**src/rtl/fir_mac_engine.sv**
```systemverilog
// ============================================================================
//  Module      : fir_mac_engine
//  Description : Time-multiplexed FIR multiply-accumulate engine with saturating
//                output register, valid/ready handshake and sticky overrun flag.
//                Macro FIR_MAC_ROUND_EN selects round-half-up on the output shift.
//  Revision    : 1.0 - initial release
// ============================================================================
`default_nettype none

module fir_mac_engine #(
    parameter int DATA_W = 16,
    parameter int COEF_W = 16,
    parameter int TAPS   = 64,
    parameter int GUARD  = 2
) (
    input  logic                     clk,
    input  logic                     rst_n,
    input  logic                     clk_enable,
    input  logic                     tap_valid,
    input  logic [DATA_W-1:0]        data_in,
    input  logic [COEF_W-1:0]        coef_in,
    output logic [$clog2(TAPS)-1:0]  tap_idx,
    output logic                     out_valid,
    input  logic                     out_ready,
    output logic [DATA_W-1:0]        out_data,
    output logic                     overrun,
    input  logic                     overrun_clr
);

    localparam int ACC_W = DATA_W + COEF_W + GUARD;
    localparam int PRD_W = DATA_W + COEF_W;
    localparam int IDX_W = $clog2(TAPS);

    localparam logic [IDX_W-1:0] c_last_idx = IDX_W'(TAPS - 1);

    typedef enum logic [0:0] {
        S_IDLE = 1'b0,
        S_ACC  = 1'b1
    } state_t;

    state_t                    r_state;
    state_t                    w_state_nxt;
    logic [IDX_W-1:0]          r_tap_idx;
    logic signed [ACC_W-1:0]   r_acc;
    logic                      r_out_valid;
    logic [DATA_W-1:0]         r_out_data;
    logic                      r_overrun;

    logic                      w_accept;
    logic                      w_first;
    logic                      w_last;
    logic signed [PRD_W-1:0]   w_prod;
    logic signed [ACC_W-1:0]   w_prod_ext;
    logic signed [ACC_W-1:0]   w_sum;
    logic signed [ACC_W:0]     w_rnd;
    logic signed [ACC_W:0]     w_shift;
    logic [ACC_W:DATA_W-1]     w_hi;
    logic [DATA_W-1:0]         w_sat;

    assign w_accept = clk_enable & tap_valid;
    assign w_first  = (r_tap_idx == '0);
    assign w_last   = w_accept & (r_tap_idx == c_last_idx);

    assign w_prod     = $signed(data_in) * $signed(coef_in);
    assign w_prod_ext = ACC_W'(w_prod);
    assign w_sum      = w_first ? w_prod_ext : (r_acc + w_prod_ext);

    // One extra bit so the rounding constant can never wrap the final sum
`ifdef FIR_MAC_ROUND_EN
    localparam logic signed [ACC_W:0] c_round = (ACC_W+1)'(1) <<< (COEF_W - 2);
    assign w_rnd = {w_sum[ACC_W-1], w_sum} + c_round;
`else
    assign w_rnd = {w_sum[ACC_W-1], w_sum};
`endif

    assign w_shift = w_rnd >>> (COEF_W - 1);
    assign w_hi    = w_shift[ACC_W:DATA_W-1];

    always_comb begin
        w_sat = w_shift[DATA_W-1:0];
        if (!((&w_hi) || !(|w_hi))) begin
            w_sat = w_shift[ACC_W] ? {1'b1, {(DATA_W-1){1'b0}}}
                                   : {1'b0, {(DATA_W-1){1'b1}}};
        end
    end

    always_comb begin
        w_state_nxt = r_state;
        if (w_accept) begin
            if (r_tap_idx == c_last_idx) begin
                w_state_nxt = S_IDLE;
            end else if (w_first) begin
                w_state_nxt = S_ACC;
            end
        end
    end

    always_ff @(posedge clk or negedge rst_n) begin
        if (!rst_n) begin
            r_state   <= S_IDLE;
            r_tap_idx <= '0;
            r_acc     <= '0;
        end else if (w_accept) begin
            r_state   <= w_state_nxt;
            r_acc     <= w_sum;
            r_tap_idx <= (r_tap_idx == c_last_idx) ? '0 : r_tap_idx + 1'b1;
        end
    end

    // A result written on the same edge as a consume keeps out_valid high
    always_ff @(posedge clk or negedge rst_n) begin
        if (!rst_n) begin
            r_out_valid <= 1'b0;
            r_out_data  <= '0;
            r_overrun   <= 1'b0;
        end else if (clk_enable) begin
            if (w_last) begin
                r_out_data  <= w_sat;
                r_out_valid <= 1'b1;
            end else if (r_out_valid && out_ready) begin
                r_out_valid <= 1'b0;
            end
            if (w_last && r_out_valid && !out_ready) begin
                r_overrun <= 1'b1;
            end else if (overrun_clr) begin
                r_overrun <= 1'b0;
            end
        end
    end

    assign tap_idx   = r_tap_idx;
    assign out_valid = r_out_valid;
    assign out_data  = r_out_data;
    assign overrun   = r_overrun;

endmodule

`default_nettype wire

```
**config.mk**
```make
export PLATFORM = ihp-sg13g2
export DESIGN_NAME = fir_mac_engine
export DESIGN_NICKNAME = d
export VERILOG_FILES = /design/src/rtl/fir_mac_engine.sv
export SDC_FILE = /design/constraint.sdc
export NUM_CORES = 1
export LEC_CHECK = 0
export ABC_AREA = 0
export BUFFER_PORTS_ARGS = -buffer_cell sg13g2_buf_2
export CORE_MARGIN = 30
export CORE_UTILIZATION = 45
export CTS_BUF_LIST = sg13g2_buf_8
export DETAILED_ROUTE_END_ITERATION = 7
export HOLD_SLACK_MARGIN = 0.12
export PLACE_DENSITY = 0.59
export SETUP_SLACK_MARGIN = 0.3
export SYNTH_ARGS = -nofsm -noshare
export SYNTH_HDL_FRONTEND = slang
export SYNTH_SLANG_ARGS = --single-unit
```
**constraint.sdc**
```tcl
create_clock -name clk -period 17.92 [get_ports clk]
set_input_delay 3.584 -clock clk [delete_from_list [all_inputs] [get_ports clk]]
set_output_delay 3.584 -clock clk [all_outputs]
set_load 0.02 [all_outputs]
```
==> summary.txt <==
Setup path
  – Worst R2R Start: r_acc[0]
  – R2R depth: 39
  – R2r setup slk: 11.92 ns
  – Reg2reg end: out_data[7]
  – Cell repeated most along the worst path: o21ai_1
  – Slowest-stage cell, CP: a221oi_1
  – CP Capture Type: register
  – Critical Path Max Stage Delay: 0.34 ns
  – Worst setup SP type: primary input
  – Crit path kind: primary input to register
  – Crit path max fanout: 8
  – Buf+Inv Stages, Crit Path: 10
  – WP data required: 18.02 ns
  – Arr. time, crit path: 10.58 ns
  – CP delay by family, top: compound AO/OA/AOI/OAI gates

Synthesis
  – Area leader, netlist: xnor2_1
  – Yosys top cell area share: 18.2%
  – Cell with the most instances after synthesis: nand2_1
  – Syn Inst Count: 3174
  – Area of the mapped netlist: 0.0344 mm²
  – YS warnings: 1
  – Syn nets: 3212
  – Mapped Avg Cell Area: 10.8 µm²
  – Library cells used by synthesis: 39
  – Top post-synthesis cells by area: xnor2_1, nand2_1, o21ai_1
  – Post-synth top cells: nand2_1, xnor2_1, o21ai_1
  – Ys flop type: dfrbpq_1
  – Post-synthesis sequential area ratio: 8.26%
  – Yosys reg bits: 58

Final layout
  – Non-Filler Instances: 3108
  – Diode count: 0
  – NumNets Final: 3142
  – Finished Core Util: 43.8%
  – Share of cells above drive strength 1: 3.12%
  – Area growth syn-to-layout: -2.91%

Clock tree
  – Clk root buf: buf_8
  – Max Root-Sink Buffers: 2
  – CTS tree: built
  – Sinks on Clock Net: 58
  – Clk slew on worst S/H paths: 0.03 ns
  – CTS Hold Bufs: 0
  – CTS Buf Count: 17
  – Clk Latency, worst-skew pair: 0.23 ns
  – CTS resizes: 0
  – Setup bufs post-CTS: 0
  – H-Tree Level Count: 4

Place
  – GPL Wtd Cong: 0.502
  – PortBufs: 61
  – Setup WS pre-CTS: 7.31 ns
  – Post-DP HPWL: 60700 µm
  – Placed insts: 3085

Floorplan
  – Die area: 0.113 mm²
  – FP Rows: 73
  – # IOs: 62
  – Core area: 0.0762 mm²
  – Tapcell Cnt: 0
  – Starting Density: 45.2%
  – Die width: 336 µm
  – Die Ht: 336 µm

STA
  – Fin crit share: 58.5%
  – Count of endpoints failing setup in the final report: 0
  – Setup ws final: 7.44 ns
  – RSZ-0062 raised after global routing: false
  – Fin Clk Skew: 0.00754 ns
  – Final Hold Viols: 0
  – Fin Setup TNS: 0 ns
  – Slew @ Worst Pin: 0.496 ns
  – Max transition margin: 80.2%
  – Fmax: 95.4 MHz
  – Slew Viols, Final: 0
  – Max-fanout violation count: 1
  – Crit path time final: 10.48 ns

Drt
  – Vias per inst: 6.36
  – Initial DRC Count: 1009
  – Via count: 19800
  – Drt total wl: 70600 µm
  – DR DRC count: 0
  – Wire per inst: 22.7 µm
  – 1st-pass router iterations: 5
  – DRT antenna net count: 0

Hold path
  – Worst hold path endpoint: overrun
  – Worst Hold Depth: 2
  – Hold WC Path Type: register to register
  – Hold path start: overrun

Global routing
  – Gr ovfl total: 0
  – Pin count of the biggest net entering global routing: 17
  – Number of global-route vias before repair: 19300
  – Initial antenna violation count: 0
  – Total GRT Usage: 7.93%
  – First-pass GRT wire length: 113000 µm

Outcome
  – Status: finished, violations left
  – Failing checks: fanout limit

Flow run
  – Max_cap viols: 0
==> through the flow <==
stage	hold slack [ns]	area (µm²)
after floorplan	0.279	34400
after global placement	0.276	33000
after detailed placement	0.280	33000
after CTS	0.287	33400
after global routing	0.315	33400
final	0.282	33400
==> cell type report <==
cell class | count | area [µm²]
Sequential cell | 58 | 2840
Clock buffer | 17 | 401
Multi-Input combinational cell | 2675 | 27700
Timing Repair Buffer | 240 | 1850
Fill cell | 4945 | 42800
Inverter | 112 | 611
Clock inverter | 6 | 32.7
==> worst max path at each step <==
stage / startpoint / to / slack (ns) / cells after the start
5_1_grt: coef_in[2] / out_data[10] / 6.65 / 46
4_1_cts: coef_in[2] / out_data[7] / 7.55 / 46
6_report: coef_in[2] / out_data[7] / 7.44 / 46
3_5_place_dp: coef_in[2] / out_data[7] / 7.31 / 46
2_1_floorplan: data_in[5] / out_data[0] / 9.11 / 47
3_3_place_gp: coef_in[2] / out_data[11] / 7.59 / 45
==> state kept, by name, summed over array words and instances (netlist names) <==
signal and cells:
tap_idx 6, out_valid 1, out_data 16, overrun 1
r_acc 34
==> kinds of logic after synthesis <==
family          Yosys count  share of synthesized area [%]
simple gates           1269                           31.1
xor+xnor                571                           24.1
buf+inv                 441                           11.3
compound gates          794                           23.0
mux                      41                           2.22
flops                    58                           8.26
==> worst min-delay path: stages (launching register included) <==
cell	delay (ns)
dfrbpq_1	0.17
nand2_1	0.04
o21ai_1	0.04
==> layer usage <==
layer,up-vias,GRT usage (%),routed length (µm)
Metal5,-,0,4
Metal4,4,0.0487,2110
Metal3,434,13.9,33900
Metal2,8921,18.2,34600
Metal1,10400,-,-
==> cells in the final DEF, fill, tap and decap left out, types with 13 or more instances in the layout <==
master    count
nor2_1      214
a22oi_1      78
or2_1        77
and3_1       13
nand4_1      59
inv_1       117
buf_8        17
nand3b_1     23
and2_1       94
a21o_1       83
nand2b_1     70
xnor2_1     431
buf_2        61
mux2_1       40
a221oi_1     40
buf_1       179
nor2b_1      39
xor2_1      140
and4_1       16
nand3_1      80
nand2_1     510
o21ai_1     358
nor3_1       37
dfrbpq_1     58
a21oi_1     225
or3_1        13
Power is not shown: default switching activity piles up to over one toggle a cycle in this logic, so the estimate is an artifact.
